$ cat config.mk
export PLATFORM = asap7
export DESIGN_NAME = mul_shift_unit_flat
export DESIGN_NICKNAME = d
export VERILOG_FILES = /design/src/rtl/mul_shift_unit_if.sv /design/src/rtl/mul_shift_unit.sv /design/src/flat_wrapper.sv
export SDC_FILE = /design/constraint.sdc
export NUM_CORES = 1
export LEC_CHECK = 0
export BUFFER_PORTS_ARGS = -buffer_cell BUFx2_ASAP7_75t_R
export CAP_MARGIN = 15
export CORE_ASPECT_RATIO = 2
export CORE_UTILIZATION = 60
export CORNER = TC
export DETAILED_ROUTE_END_ITERATION = 8
export PLACE_DENSITY_LB_ADDON = 0.12
export SKIP_LAST_GASP = 1
export SYNTH_ARGS = -nofsm -noshare
export SYNTH_HDL_FRONTEND = slang
export SYNTH_SLANG_ARGS = --single-unit
$ cat constraint.sdc
# times in ps, capacitances in fF
create_clock -name clk -period 375 [get_ports clk]
set_clock_uncertainty 15 [all_clocks]
set_input_delay 75 -clock clk [delete_from_list [all_inputs] [get_ports clk]]
set_output_delay 75 -clock clk [all_outputs]
set_load 0.5 [all_outputs]
$ cat src/rtl/mul_shift_unit_if.sv
// Handshake and operand bus between the processor controller and the
// multi-cycle multiply/shift unit.
interface mul_shift_unit_if;
  logic       start;
  logic [2:0] opcode;
  logic [7:0] data1;
  logic [7:0] data2;
  logic       busy;
  logic       done;
  logic [7:0] result;
  logic       error;

  // Controller side: issues operations and watches for completion.
  modport master (
    output start, opcode, data1, data2,
    input  busy, done, result, error
  );

  // Arithmetic unit side.
  modport slave (
    input  start, opcode, data1, data2,
    output busy, done, result, error
  );
endinterface

$ cat src/rtl/mul_shift_unit.sv
// Multi-cycle 8-bit multiply (shift-and-add) and shift/rotate unit.
// One bit of work per clock in RUN; result is presented with a one-cycle
// DONE pulse and then held until the next completed operation.
module mul_shift_unit (
  input  logic              clk,
  input  logic              reset,   // asynchronous, active-low
  mul_shift_unit_if.slave   bus
);

  localparam logic [2:0] OP_MUL = 3'b000;
  localparam logic [2:0] OP_SLL = 3'b001;
  localparam logic [2:0] OP_SRL = 3'b010;
  localparam logic [2:0] OP_SRA = 3'b011;
  localparam logic [2:0] OP_ROR = 3'b100;

  typedef enum logic [1:0] {
    IDLE    = 2'd0,
    RUN     = 2'd1,
    DONE_ST = 2'd2
  } state_t;

  state_t     state_reg;
  logic [7:0] a_reg;
  logic [7:0] b_reg;
  logic [7:0] p_reg;
  logic [2:0] op_reg;
  logic [3:0] count_reg;
  logic [7:0] result_reg;
  logic       error_reg;

  logic [3:0] n_load;
  logic       op_valid;
  logic [7:0] a_step;
  logic [7:0] b_step;
  logic [7:0] p_step;

  // Step count for the operation being offered on the bus; the full 8 bits
  // of the shift amount take part before clamping or wrapping.
  always_comb begin
    n_load   = 4'd0;
    op_valid = 1'b1;
    case (bus.opcode)
      OP_MUL:                 n_load = 4'd8;
      OP_SLL, OP_SRL, OP_SRA: n_load = (bus.data2 >= 8'd8) ? 4'd8 : bus.data2[3:0];
      OP_ROR:                 n_load = {1'b0, bus.data2[2:0]};
      default: begin
        n_load   = 4'd0;
        op_valid = 1'b0;
      end
    endcase
  end

  // Next values of the working registers for one RUN step.
  always_comb begin
    a_step = a_reg;
    b_step = b_reg;
    p_step = p_reg;
    case (op_reg)
      OP_MUL: begin
        p_step = b_reg[0] ? (p_reg + a_reg) : p_reg;
        a_step = {a_reg[6:0], 1'b0};
        b_step = {1'b0, b_reg[7:1]};
      end
      OP_SLL:  a_step = {a_reg[6:0], 1'b0};
      OP_SRL:  a_step = {1'b0, a_reg[7:1]};
      OP_SRA:  a_step = {a_reg[7], a_reg[7:1]};
      OP_ROR:  a_step = {a_reg[0], a_reg[7:1]};
      default: a_step = a_reg;
    endcase
  end

  // Control FSM and datapath registers; RESULT/ERROR load on entry to DONE_ST.
  always_ff @(posedge clk or negedge reset) begin
    if (!reset) begin
      state_reg  <= IDLE;
      a_reg      <= 8'h00;
      b_reg      <= 8'h00;
      p_reg      <= 8'h00;
      op_reg     <= 3'b000;
      count_reg  <= 4'd0;
      result_reg <= 8'h00;
      error_reg  <= 1'b0;
    end else begin
      case (state_reg)
        IDLE: begin
          if (bus.start) begin
            a_reg     <= bus.data1;
            b_reg     <= bus.data2;
            op_reg    <= bus.opcode;
            p_reg     <= 8'h00;
            count_reg <= n_load;
            if (n_load != 4'd0) begin
              state_reg <= RUN;
            end else begin
              // Zero-length shift or invalid opcode: finish without RUN.
              state_reg  <= DONE_ST;
              result_reg <= op_valid ? bus.data1 : 8'h00;
              error_reg  <= ~op_valid;
            end
          end
        end
        RUN: begin
          a_reg     <= a_step;
          b_reg     <= b_step;
          p_reg     <= p_step;
          count_reg <= count_reg - 4'd1;
          if (count_reg == 4'd1) begin
            state_reg  <= DONE_ST;
            result_reg <= (op_reg == OP_MUL) ? p_step : a_step;
            error_reg  <= 1'b0;
          end
        end
        DONE_ST: begin
          state_reg <= IDLE;
          error_reg <= 1'b0;
        end
        default: state_reg <= IDLE;
      endcase
    end
  end

  assign bus.busy   = (state_reg == RUN);
  assign bus.done   = (state_reg == DONE_ST);
  assign bus.result = result_reg;
  assign bus.error  = error_reg;

endmodule

$ cat src/flat_wrapper.sv
// flat-port wrapper written by rule: the top's interface ports become plain ports
module mul_shift_unit_flat 
  (clk, reset, bus_start, bus_opcode, bus_data1, bus_data2, bus_busy, bus_done, bus_result, bus_error);
  mul_shift_unit_if bus_i ();
  input  logic clk;
  input  logic reset;
  input wire logic [$bits(bus_i.start)-1:0] bus_start;
  input wire logic [$bits(bus_i.opcode)-1:0] bus_opcode;
  input wire logic [$bits(bus_i.data1)-1:0] bus_data1;
  input wire logic [$bits(bus_i.data2)-1:0] bus_data2;
  output wire logic [$bits(bus_i.busy)-1:0] bus_busy;
  output wire logic [$bits(bus_i.done)-1:0] bus_done;
  output wire logic [$bits(bus_i.result)-1:0] bus_result;
  output wire logic [$bits(bus_i.error)-1:0] bus_error;
  assign bus_i.start = bus_start;
  assign bus_i.opcode = bus_opcode;
  assign bus_i.data1 = bus_data1;
  assign bus_i.data2 = bus_data2;
  assign bus_busy = bus_i.busy;
  assign bus_done = bus_i.done;
  assign bus_result = bus_i.result;
  assign bus_error = bus_i.error;
  mul_shift_unit u_core (.clk(clk), .reset(reset), .bus(bus_i));
endmodule
== Word-level counts from Yosys, hierarchy flattened ==
Cells that the tools add are included.
Widths: inputs -> output; s select.

* Output and inout port bits: 11
* Bits in registers: 42
* Word-level logic and storage cells: 71
* Input port bits: 22

* Reductions and logical operators: 15
* Muxes and demuxes: 29
* $lt $le $gt $ge: 1
* Equality and inequality tests: 15
* Add/subtract/negate cells: 2
* Bitwise operators: 1

{| class="wikitable"
|+ Operator list
! kind !! number
|-
| $mux 8 || 11
|-
| $pmux 8 s2 || 4
|-
| $pmux 8 s4 || 1
|-
| $eq 3x2->1 const B || 4
|-
| $pmux 4 s3 || 1
|-
| $add 8x8->8 || 1
|-
| $ge 8x4->1 const B || 1
|-
| $mux 4 || 2
|-
| $pmux 4 s2 || 1
|-
| $reduce_and 4->1 || 2
|-
| $eq 3x1->1 const B || 2
|-
| $eq 3x3->1 const B || 2
|-
| $logic_not 3->1 || 2
|-
| $mux 2 || 3
|-
| $reduce_and 2->1 || 3
|-
| $reduce_or 5->1 || 1
|-
| $eq 4x1->1 const B || 1
|-
| $mux 1 || 4
|-
| $ne 2x1->1 const B || 2
|-
| $ne 2x2->1 const B || 2
|-
| $pmux 2 s2 || 1
|-
| $reduce_bool 4->1 || 1
|-
| $sub 4x1->4 const B || 1
|-
| $pmux 1 s3 || 1
|-
| other kinds (9) || 9
|}

== Longest topological paths before layout ==
Gate-level depths: netlist of run 1.

* Depth after elaboration: 7
* Depth in mapped cells: 8
* Mapped depth without buffers: 8

== Worst setup path after synthesis of run 1 ==
No wires, ideal clock.

* Kind: reg-to-reg
* From: reg u_core.a_reg[1]
* To: reg u_core.result_reg[6], in the netlist u_core.bus.result[6]
* Data required time: 351.5 ps
* Setup slack: 39.9 ps
* Setup time: 8.5 ps
* Cell stages (with the launch flop): 9
* Buffers on the path: 0
* Period minus slack after synthesis: 335.1 ps
* Arrival time: 311.6 ps
* Cells stage by stage: DFFASRHQNx1 INVx1 FAx1 MAJx2 OA221x2 AOI211x1 XNOR2x2 OA211x2 OA22x2

* Longest elaborated chain between the ends: 6

{| class="wikitable"
|+ RTL lines
! item !! line !! RTL
|-
| from (decl) || mul_shift_unit.sv:23 || <nowiki>logic [7:0] a_reg;</nowiki>
|-
| from (signal assigned) || mul_shift_unit.sv:87 || <nowiki>a_reg <= bus.data1;</nowiki>
|-
| from (signal assigned) || mul_shift_unit.sv:103 || <nowiki>a_reg <= a_step;</nowiki>
|-
| $add 8x8->8 || mul_shift_unit.sv:60 || <nowiki>p_step = b_reg[0] ? (p_reg + a_reg) : p_reg;</nowiki>
|-
| $mux 8 || mul_shift_unit.sv:60 ||
|-
| $mux 8 || mul_shift_unit.sv:58 || <nowiki>case (op_reg)</nowiki>
|-
| $mux 8 || mul_shift_unit.sv:109 || <nowiki>result_reg <= (op_reg == OP_MUL) ? p_step : a_step;</nowiki>
|-
| $mux 8 || mul_shift_unit.sv:107 || <nowiki>if (count_reg == 4'd1) begin</nowiki>
|-
| $pmux 8 s2 || mul_shift_unit.sv:84 || <nowiki>case (state_reg)</nowiki>
|-
| to (signal assigned) || mul_shift_unit.sv:97 || <nowiki>result_reg <= op_valid ? bus.data1 : 8'h00;</nowiki>
|-
| to (signal assigned) || mul_shift_unit.sv:109 ||
|-
| to (decl) || mul_shift_unit.sv:28 || <nowiki>logic [7:0] result_reg;</nowiki>
|}

Every way passes these cells. The select of a mux whose other input is x is not followed.
A chain may end at the register's enable or synchronous reset.

== Worst setup path after layout of run 1 ==
* From: reg u_core.state_reg[0]
* To: out bus_busy

* Longest elaborated chain between the ends: 1

{| class="wikitable"
|+ RTL lines
! item !! line !! RTL
|-
| from (decl) || mul_shift_unit.sv:22 || <nowiki>state_t state_reg;</nowiki>
|-
| from (signal assigned) || mul_shift_unit.sv:75 || <nowiki>state_reg <= IDLE;</nowiki>
|-
| from (signal assigned) || mul_shift_unit.sv:93 || <nowiki>state_reg <= RUN;</nowiki>
|-
| from (signal assigned) || mul_shift_unit.sv:96 || <nowiki>state_reg <= DONE_ST;</nowiki>
|-
| $eq 2x1->1 || mul_shift_unit.sv:122 || <nowiki>assign bus.busy = (state_reg == RUN);</nowiki>
|-
| to (decl) || flat_wrapper.sv:11 || <nowiki>output wire logic [$bits(bus_i.busy)-1:0] bus_busy;</nowiki>
|}

Every way passes these cells.

==> results.ini, run 1 <==
[sta]
tightest_slew_ps = 193
rsz0062_at_grt = no
setup_viol = 0
fin_setup_tns_ps = 0
min_period_ps = 343
hold_viol = 0
fmax_mhz = 2910
slew_headroom = 0.397
post-route-period-util = 0.915
report.final.slew_viol_count = 0

[floorplan]
die_w_um = 8.10
dieArea_um2 = 115
rows = 44
start_util = 0.621
pin_count = 33
die_h_um = 14.2
core_um2 = 71.9

[layout]
antenna_cells = 0
drive_gt1_frac = 0.351
area_growth_pct = 16.2
nFillCells = 409
instances_no_fill = 495
layout.nets = 429

[global_route]
grt_pass1_wl_mm = 1.59
grt-ovfl-total = 0
grt_max_degree = 43
grt_pass1_vias = 3225
grt_use_total = 0.111

[clock_tree]
clk_pin_slew_worst_paths_ps = 25
cts_root_buf = BUFx4
cts_made_buffers = 5
cts_tree = done
cts_hold_buf = 0
insertion_delay_ps = 58
cts_setup_buffers = 0
cts_max_level = 2
cts_max_path_buffers = 2
cts_resized = 0
cts.sinks = 42

[synth]
synthCells = 332
synth-seq-cells = 42
yosysUniqueCellTypes = 43
ys_warn_count = 1
synth_ff_type = DFFASRHQNx1
netlist_area_um2 = 44.6
syn_avg_cell_area_um2 = 0.134
ys_async_sr_fraction = 1.00
yosysSeqAreaShare = 0.357

[status]
status = complete, no violations

[flow_run]
max_cap_viol_count = 0

[critical_path]
critPathMaxFanout = 22
arrival_ps = 253
startpoint_type = flop
criticalPathCategory = flop to output pin
cp-end-kind = output pin
required_ps = 285

[pwr]
cellLeakagePower_nw = 33.6
powerDensity_mw_per_mm2 = 21100
ir_drop_v = 0.00411

[route]
wl_per_cell_um = 2.00
drc_errors = 0
dr.pass1.iters = 4
initialDrtViolationCount = 85
via_per_inst = 6.85
routed_wl_um = 990
ant_nets = 0
vias = 3393

[min_path]
hold_class = primary input to flop

[placed_design]
place_congestion = 0.549
port-buffer-count = 32
place_inst = 487
hpwl_um = 785

## metrics by stage
step	worst slack [ps]	utilization	hold slack, ps	power [mW]	area, um^2
5_1_grt	21.8	0.721	21.8	1.13	51.8
6_report	31.8	0.721	24.5	1.09	51.8
2_1_floorplan	39.9	-	38.8	0.900	46.4
4_1_cts	33.7	0.721	23.7	1.09	51.8
3_5_place_dp	19.4	0.708	42.9	0.998	50.8
3_3_place_gp	22.9	0.708	42.7	0.991	50.8
## layer usage
metal	up-vias	global-route usage	wire (um)
M1	1271	-	-
M2	1917	0.193	295
M3	182	0.283	603
M4	23	0.0189	66
M5	0	0.0309	25
M6	0	0	0
M7	-	0	0
## layout make-up
type,count,area [um^2],share of cell area
Multi-Input combinational cell,228,25.1,0.484
Sequential cell,42,15.9,0.307
Timing Repair Buffer,46,3.56,0.0687
Tap cell,88,2.57,0.0495
Inverter,41,1.88,0.0363
Tie cell,42,1.84,0.0355
Clock buffer,8,0.962,0.0186
## report_power, final
group          internal [mW]  leakage [nW]  total, mW  switching, mW
sequential             0.225          7.19      0.306         0.0805
clock                 0.0468          1.21     0.0900         0.0432
combinational          0.348          25.2      0.697          0.349
## synthesized netlist by cell type (2+ instances only)
| master | n | area (um^2) |
|---|---|---|
| XNOR2x2 | 11 | 1.76 |
| OA22x2 | 5 | 0.729 |
| NAND2x1 | 14 | 1.22 |
| AOI21x1 | 5 | 0.583 |
| AOI22x1 | 2 | 0.292 |
| OR3x1 | 8 | 0.700 |
| AO221x2 | 2 | 0.321 |
| AO21x1 | 37 | 3.24 |
| OAI21x1 | 6 | 0.700 |
| BUFx3 | 3 | 0.262 |
| AND2x2 | 17 | 1.49 |
| AO32x1 | 8 | 0.933 |
| BUFx2 | 14 | 1.02 |
| AO221x1 | 6 | 0.875 |
| OR2x2 | 8 | 0.700 |
| XOR2x2 | 2 | 0.321 |
| AOI211x1 | 4 | 0.700 |
| MAJx2 | 4 | 0.525 |
| OR4x1 | 4 | 0.408 |
| AND3x1 | 16 | 1.40 |
| OAI22x1 | 7 | 1.02 |
| OA21x2 | 22 | 2.25 |
| OA211x2 | 9 | 1.05 |
| NOR2x1 | 18 | 1.57 |
| INVx1 | 38 | 1.66 |
| BUFx4f | 2 | 0.233 |
| AO211x2 | 2 | 0.467 |
| AO22x1 | 2 | 0.262 |
| DFFASRHQNx1 | 42 | 15.9 |
## placed cells by master, fill, tap and decap left out, types with 2 or more instances in the layout
master       synthesis  layout
INVx1               38      38
AO221x2              2       2
AOI211x1             4       4
BUFx4                0       5
OAI22x1              7       7
AOI22x1              2       2
OR2x2                8       8
XOR2x2               2       2
MAJx2                4       4
AND3x1              16      16
OA211x2              9       9
OA22x2               5       5
OR3x1                8       8
NAND2x1             14      14
AND2x2              17      17
BUFx3                3      14
XNOR2x2             11      11
AO32x1               8       8
DFFASRHQNx1         42      42
AO22x1               2       2
OR4x1                4       4
OAI21x1              6       6
AOI21x1              5       5
AO21x1              37      37
AO221x1              6       6
BUFx2               14      33
TIEHIx1              1      42
OA21x2              22      22
AO211x2              2       2
NOR2x1              18      18
## cell families after synthesis
family | count (synthesis) | share of synthesized area
xor+xnor | 13 | 0.0468
other cells | 1 | 0.000981
buf+inv | 61 | 0.0795
simple gates | 89 | 0.180
flops | 42 | 0.357
fa+ha+maj | 5 | 0.0164
compound gates | 121 | 0.319
## worst paths after layout
kind / end / slack (ps) / depth (start not counted) / startpoint
min in group asynchronous: u_core.a_reg[0] / 36 / 1 / reset
max reg2reg: u_core.bus.result[6] / 38 / 8 / u_core.p_reg[1]
max in group asynchronous: u_core.op_reg[2] / 269 / 1 / reset
min reg2reg: u_core.bus.result[5] / 42 / 1 / u_core.bus.result[5]
min: u_core.b_reg[7] / 24 / 2 / bus_data2[7]
max: bus_busy / 32 / 5 / u_core.state_reg[0]
## critical path, stage by stage, from the launching register on
cell	delay, ps
DFFASRHQNx1	72
INVx3	23
NAND2x1	16
INVx2	13
BUFx3	39
BUFx2	29
No activity file was read; power rests on OpenSTA's default activity.
==> run 2: changes to the inputs <==
--- a/config.mk
+++ b/config.mk
@@ -5,6 +5,7 @@
 export SDC_FILE = /design/constraint.sdc
 export NUM_CORES = 1
 export LEC_CHECK = 0
+export ABC_AREA = 1
 export BUFFER_PORTS_ARGS = -buffer_cell BUFx2_ASAP7_75t_R
 export CAP_MARGIN = 15
 export CORE_ASPECT_RATIO = 2
==> results.ini, run 2 <==
[min_path]
hold_path_end = u_core.op_reg[1]
hold_class = primary input to flop
whs_path_depth = 2
min-delay-start = bus_opcode[1]

[sta]
post-route-period-util = 0.930
fmax_mhz = 2870
min_period_ps = 349
fin_ws_ps = 26.4
hold_viol = 0
setup_viol = 0
report.final.slew_viol_count = 0
tightest_slew_ps = 187
slew_headroom = 0.417
fin_setup_tns_ps = 0
rsz0062_at_grt = no

[clock_tree]
clk_pin_slew_worst_paths_ps = 24
cts_hold_buf = 0
cts_made_buffers = 5
cts_setup_buffers = 0
cts_root_buf = BUFx4
cts_max_path_buffers = 2
cts_resized = 0
cts.sinks = 42
insertion_delay_ps = 58
cts_tree = done
cts_max_level = 2

[floorplan]
core_um2 = 77.8
die_h_um = 14.6
start_util = 0.612
die_w_um = 8.30
pin_count = 33
dieArea_um2 = 121
rows = 46

[layout]
antenna_cells = 0
post-route-util = 0.705
fin_area_um2 = 54.9
nFillCells = 428
multi_input_area_um2 = 27.5
final_common_cell = INVx1
layout_common_cells = INVx1, NOR2x1, DFFASRHQNx1, TIEHIx1, AO21x1
area_growth_pct = 15.3
layout.nets = 471
drive_gt1_frac = 0.236
regArea_um2 = 15.9

[route]
wl_per_cell_um = 1.89
routed_wl_mm = 1.03
initialDrtViolationCount = 69
ant_nets = 0
via_per_inst = 6.39
drc_errors = 0
vias = 3458
dr.pass1.iters = 3

[pwr]
total_power_mw = 1.12
ir_drop_v = 0.00461
powerDensity_mw_per_mm2 = 20400
cellLeakagePower_nw = 34.8

[critical_path]
critPathMaxFanout = 23
r2r-start = u_core.state_reg[1]
rrSetupSlack_ps = 39
critical_path.top_delay_family = buffers and inverters
startpoint_type = flop
crit_slowest_cell = DFFASRHQNx1
criticalPathCategory = flop to output pin
rr_endpoint = u_core.bus.result[3]
slowest_delay_ps = 82
arrival_ps = 259
required_ps = 285
cp_cell_sequence = INVx2 > NOR2x2 > BUFx3 > BUFx2
cp-end-kind = output pin
rr_worst_depth = 9
cp_num_buf_inv = 3
crit_cells = 4

[status]
status = complete, no violations

[placed_design]
hpwl_um = 830
dp_slack_ps = 21.2
placed_area_um2 = 54.1
port-buffer-count = 32
place_congestion = 0.592

[global_route]
grt-ovfl-total = 0
grt_max_degree = 43
grt_pass1_vias = 3216
grt_use_total = 0.108
grt_pass1_wl_mm = 1.59

[synth]
synth_ff_type = DFFASRHQNx1
yosysTopAreaCell = DFFASRHQNx1
yosysUniqueCellTypes = 32
synthCells = 372
ys_async_sr_fraction = 1.00
ys_warn_count = 1
syn_avg_cell_area_um2 = 0.128
netlist_area_um2 = 47.6
synth_commonest_cells = INVx1, NOR2x1, DFFASRHQNx1
synth_top_area_share = 0.335
synth-seq-cells = 42
yosysSeqAreaShare = 0.335
ys_top_cells_by_area = DFFASRHQNx1, NOR2x1, AO21x1, AOI21x1, OAI21x1
yosysMostFrequentCell = INVx1

[flow_run]
max_cap_viol_count = 0

-- run 2: changes by cell type after synthesis, sizes merged, moves of 6 or more --
cell and change:
OA211 -8, AOI21 +22, AO221 -8, AO32 -6, NOR2 +37, XOR2 +6, AOI22 +7, OA21 -14
OR2 -7, OAI21 +18, XNOR2 -8, INV +15, NAND2 +7
-- run 2: worst max-delay path by stage --
stage                                    from              endpoint  slack [ps]
after floorplan               u_core.a_reg[1]       u_core.p_reg[6]          53
after global placement          bus_opcode[0]  u_core.bus.result[5]          26
after detailed placement        bus_opcode[0]  u_core.bus.result[5]          21
after CTS                 u_core.state_reg[1]              bus_busy          27
after global routing      u_core.state_reg[1]              bus_busy          19
final                     u_core.state_reg[1]              bus_busy          26
-- run 2: per-layer routing --
| metal | part of all wire | routed length, um | GRT usage |
|---|---|---|---|
| M2 | 0.27 | 274 | 0.177 |
| M3 | 0.63 | 650 | 0.280 |
| M4 | 0.060 | 62 | 0.0188 |
| M5 | 0.036 | 37 | 0.0366 |
| M6 | 0 | 0 | 0 |
| M7 | 0 | 0 | 0 |
-- run 2: kinds of logic (layout without fill, tap and decap cells) --
| group | count (synthesis) | count (layout) | synth area share |
|---|---|---|---|
| compound gates | 126 | 126 | 0.304 |
| simple gates | 115 | 115 | 0.232 |
| buf+inv | 76 | 112 | 0.0873 |
| fa+ha+maj | 1 | 1 | 0.00429 |
| flops | 42 | 42 | 0.335 |
| other cells | 1 | 42 | 0.000919 |
| xor+xnor | 11 | 11 | 0.0371 |
-- run 2: worst register-to-register path, stage by stage (launching register included) --
cell	delay (ps)
DFFASRHQNx1	82
INVx2	23
NOR2x2	16
INVx2	11
BUFx3	57
NOR2x1	41
INVx1	25
NOR2x1	21
AOI211x1	24
AOI21x1	13
-- run 2: cell type report --
type / instances / share of cell area
Multi-Input combinational cell: 253 / 0.501
Sequential cell: 42 / 0.290
Timing Repair Buffer: 48 / 0.0680
Tap cell: 92 / 0.0489
Inverter: 56 / 0.0455
Tie cell: 42 / 0.0335
Clock buffer: 7 / 0.0120
Clock inverter: 1 / 0.00133
-- run 2: power breakdown --
| part | internal [mW] | total [mW] | switching [mW] |
|---|---|---|---|
| Clock | 0.0306 | 0.0748 | 0.0442 |
| Sequential | 0.222 | 0.292 | 0.0706 |
| Combinational | 0.313 | 0.753 | 0.441 |
-- run 2: through the flow --
step / hold WS, ps / std cells
final: 25.5 / 541
after global routing: 22.9 / 541
after CTS: 24.0 / 541
after detailed placement: 49.3 / 533
after global placement: 47.1 / 533
after floorplan: 38.8 / 413
==> run 3: changes to the inputs <==
--- a/config.mk
+++ b/config.mk
@@ -13,6 +13,7 @@
 export CORNER = TC
 export DETAILED_ROUTE_END_ITERATION = 8
 export PLACE_DENSITY_LB_ADDON = 0.12
+export RECOVER_POWER = 100
 export SKIP_LAST_GASP = 1
 export SYNTH_ARGS = -nofsm -noshare
 export SYNTH_HDL_FRONTEND = slang
==> constraint.sdc (replaced) <==
# times in ps, capacitances in fF
create_clock -name clk -period 400 [get_ports clk]
set_clock_uncertainty 15 [all_clocks]
set_input_delay 80 -clock clk [delete_from_list [all_inputs] [get_ports clk]]
set_output_delay 80 -clock clk [all_outputs]
set_load 0.5 [all_outputs]
==> results.ini, run 3 (same netlist as run 2, synthesis figures left out) <==
[status]
status = complete, no violations

[sta]
setup_viol = 0
min_period_ps = 376
slew_headroom = 0.398
rsz0062_at_grt = no
post-route-period-util = 0.940
fin_setup_tns_ps = 0
tightest_slew_ps = 193
fmax_mhz = 2660
hold_viol = 0
report.final.slew_viol_count = 0

[critical_path]
cp-end-kind = output pin
arrival_ps = 281
startpoint_type = flop
critical_path.top_delay_family = buffers and inverters
critical_path.most_common_cell = BUFx2
critPathMaxFanout = 22
cp_num_buf_inv = 2
crit_slowest_cell = DFFASRHQNx1
criticalPathCategory = flop to output pin
required_ps = 305
slowest_delay_ps = 87
cp_cell_sequence = NOR2x1 > BUFx2 > BUFx2

[clock_tree]
cts_hold_buf = 0
cts_max_level = 2
cts_max_path_buffers = 2
cts_resized = 0
cts_setup_buffers = 0
cts_made_buffers = 5
cts_root_buf = BUFx4
cts.sinks = 42
cts_tree = done
insertion_delay_ps = 57
clk_pin_slew_worst_paths_ps = 24

[layout]
area_growth_pct = 13.9
fin_area_um2 = 54.2
final_common_cell = INVx1
layout_common_cells = INVx1, NOR2x1, DFFASRHQNx1, TIEHIx1, AO21x1
layout.nets = 465
antenna_cells = 0
drive_gt1_frac = 0.218

[route]
initialDrtViolationCount = 72
via_per_inst = 6.56
vias = 3498
wl_per_cell_um = 1.92
drc_errors = 0
routed_wl_mm = 1.02
ant_nets = 0
dr.pass1.iters = 3

[pwr]
cellLeakagePower_nw = 33.9
powerDensity_mw_per_mm2 = 19200
ir_drop_v = 0.00341

[floorplan]
die_h_um = 14.6
die_w_um = 8.30
pin_count = 33
core_um2 = 77.8
rows = 46
dieArea_um2 = 121
start_util = 0.612

[global_route]
grt_pass1_vias = 3235
grt_use_total = 0.108
use_m3 = 0.281
grt-ovfl-total = 0
top_usage_layer = M3
grt_use_m4 = 0.0191
grt_max_degree = 43
use_m2 = 0.183
grt_pass1_wl_mm = 1.60

[placed_design]
placed_area_um2 = 53.7
port-buffer-count = 32
place_congestion = 0.564
hpwl_um = 820

[min_path]
hold_class = primary input to flop

[flow_run]
max_cap_viol_count = 0

## run 3: changes by cell type in the layout (fill, tap and decap cells not counted)
cell     delta
BUFx2       +2
NOR2x2      -1
INVx3       -1
BUFx6f      +1
BUFx8       +1
NOR2x1      +1
NAND2x1     +1
NAND2x2     -1
BUFx3      -11
## run 3: worst paths after layout
| path | startpoint | to | slack, ps | cells after the start |
|---|---|---|---|---|
| max | u_core.state_reg[0] | bus_busy | 24 | 3 |
| min | bus_opcode[1] | u_core.op_reg[1] | 30 | 2 |
| max reg2reg | u_core.state_reg[0] | u_core.bus.result[3] | 36 | 7 |
| min reg2reg | u_core.count_reg[3] | u_core.count_reg[3] | 48 | 1 |
| max in group asynchronous | reset | u_core.a_reg[4] | 290 | 1 |
| min in group asynchronous | reset | u_core.b_reg[3] | 38 | 1 |
## run 3: area by class of cell
class	count	area [um^2]
repair buffers	42	3.21
flip-flops and latches	42	15.9
multi-input cells	253	27.3
tie cells	42	1.84
inverters	56	2.49
well taps	92	2.68
clock buffers	6	0.685
fillers	464	23.6
## run 3: stage by stage
step	power [mW]	setup slack, ps	hold slack [ps]	std cells	utilization
2_1_floorplan	0.883	78.4	43.8	413	-
3_3_place_gp	0.962	30.4	46.8	527	0.690
3_5_place_dp	0.969	23.4	47.3	527	0.690
4_1_cts	1.04	41.9	29.3	533	0.698
5_1_grt	1.07	17.5	28.3	533	0.696
6_report	1.04	24.2	29.7	533	0.696
## run 3: report_power, final
part / switching [mW] / internal (mW)
Sequential: 0.0715 / 0.208
Combinational: 0.407 / 0.282
Clock: 0.0384 / 0.0311
Total: 0.517 / 0.521
## run 3: routing by layer
| metal | wire length (um) | vias to the layer above |
|---|---|---|
| M1 | - | 1317 |
| M2 | 288 | 1961 |
| M3 | 646 | 196 |
| M4 | 63 | 24 |
| M5 | 22 | 0 |
| M6 | 0 | 0 |
| M7 | 0 | - |
## run 3: worst register-to-register path, stage delays in order, from the launching register on
cell and delay (ps):
DFFASRHQNx1 85, NOR2x1 34, INVx2 41, AO21x1 36, NAND2x1 30, NOR2x2 57
NOR2x1 31, AOI21x1 17
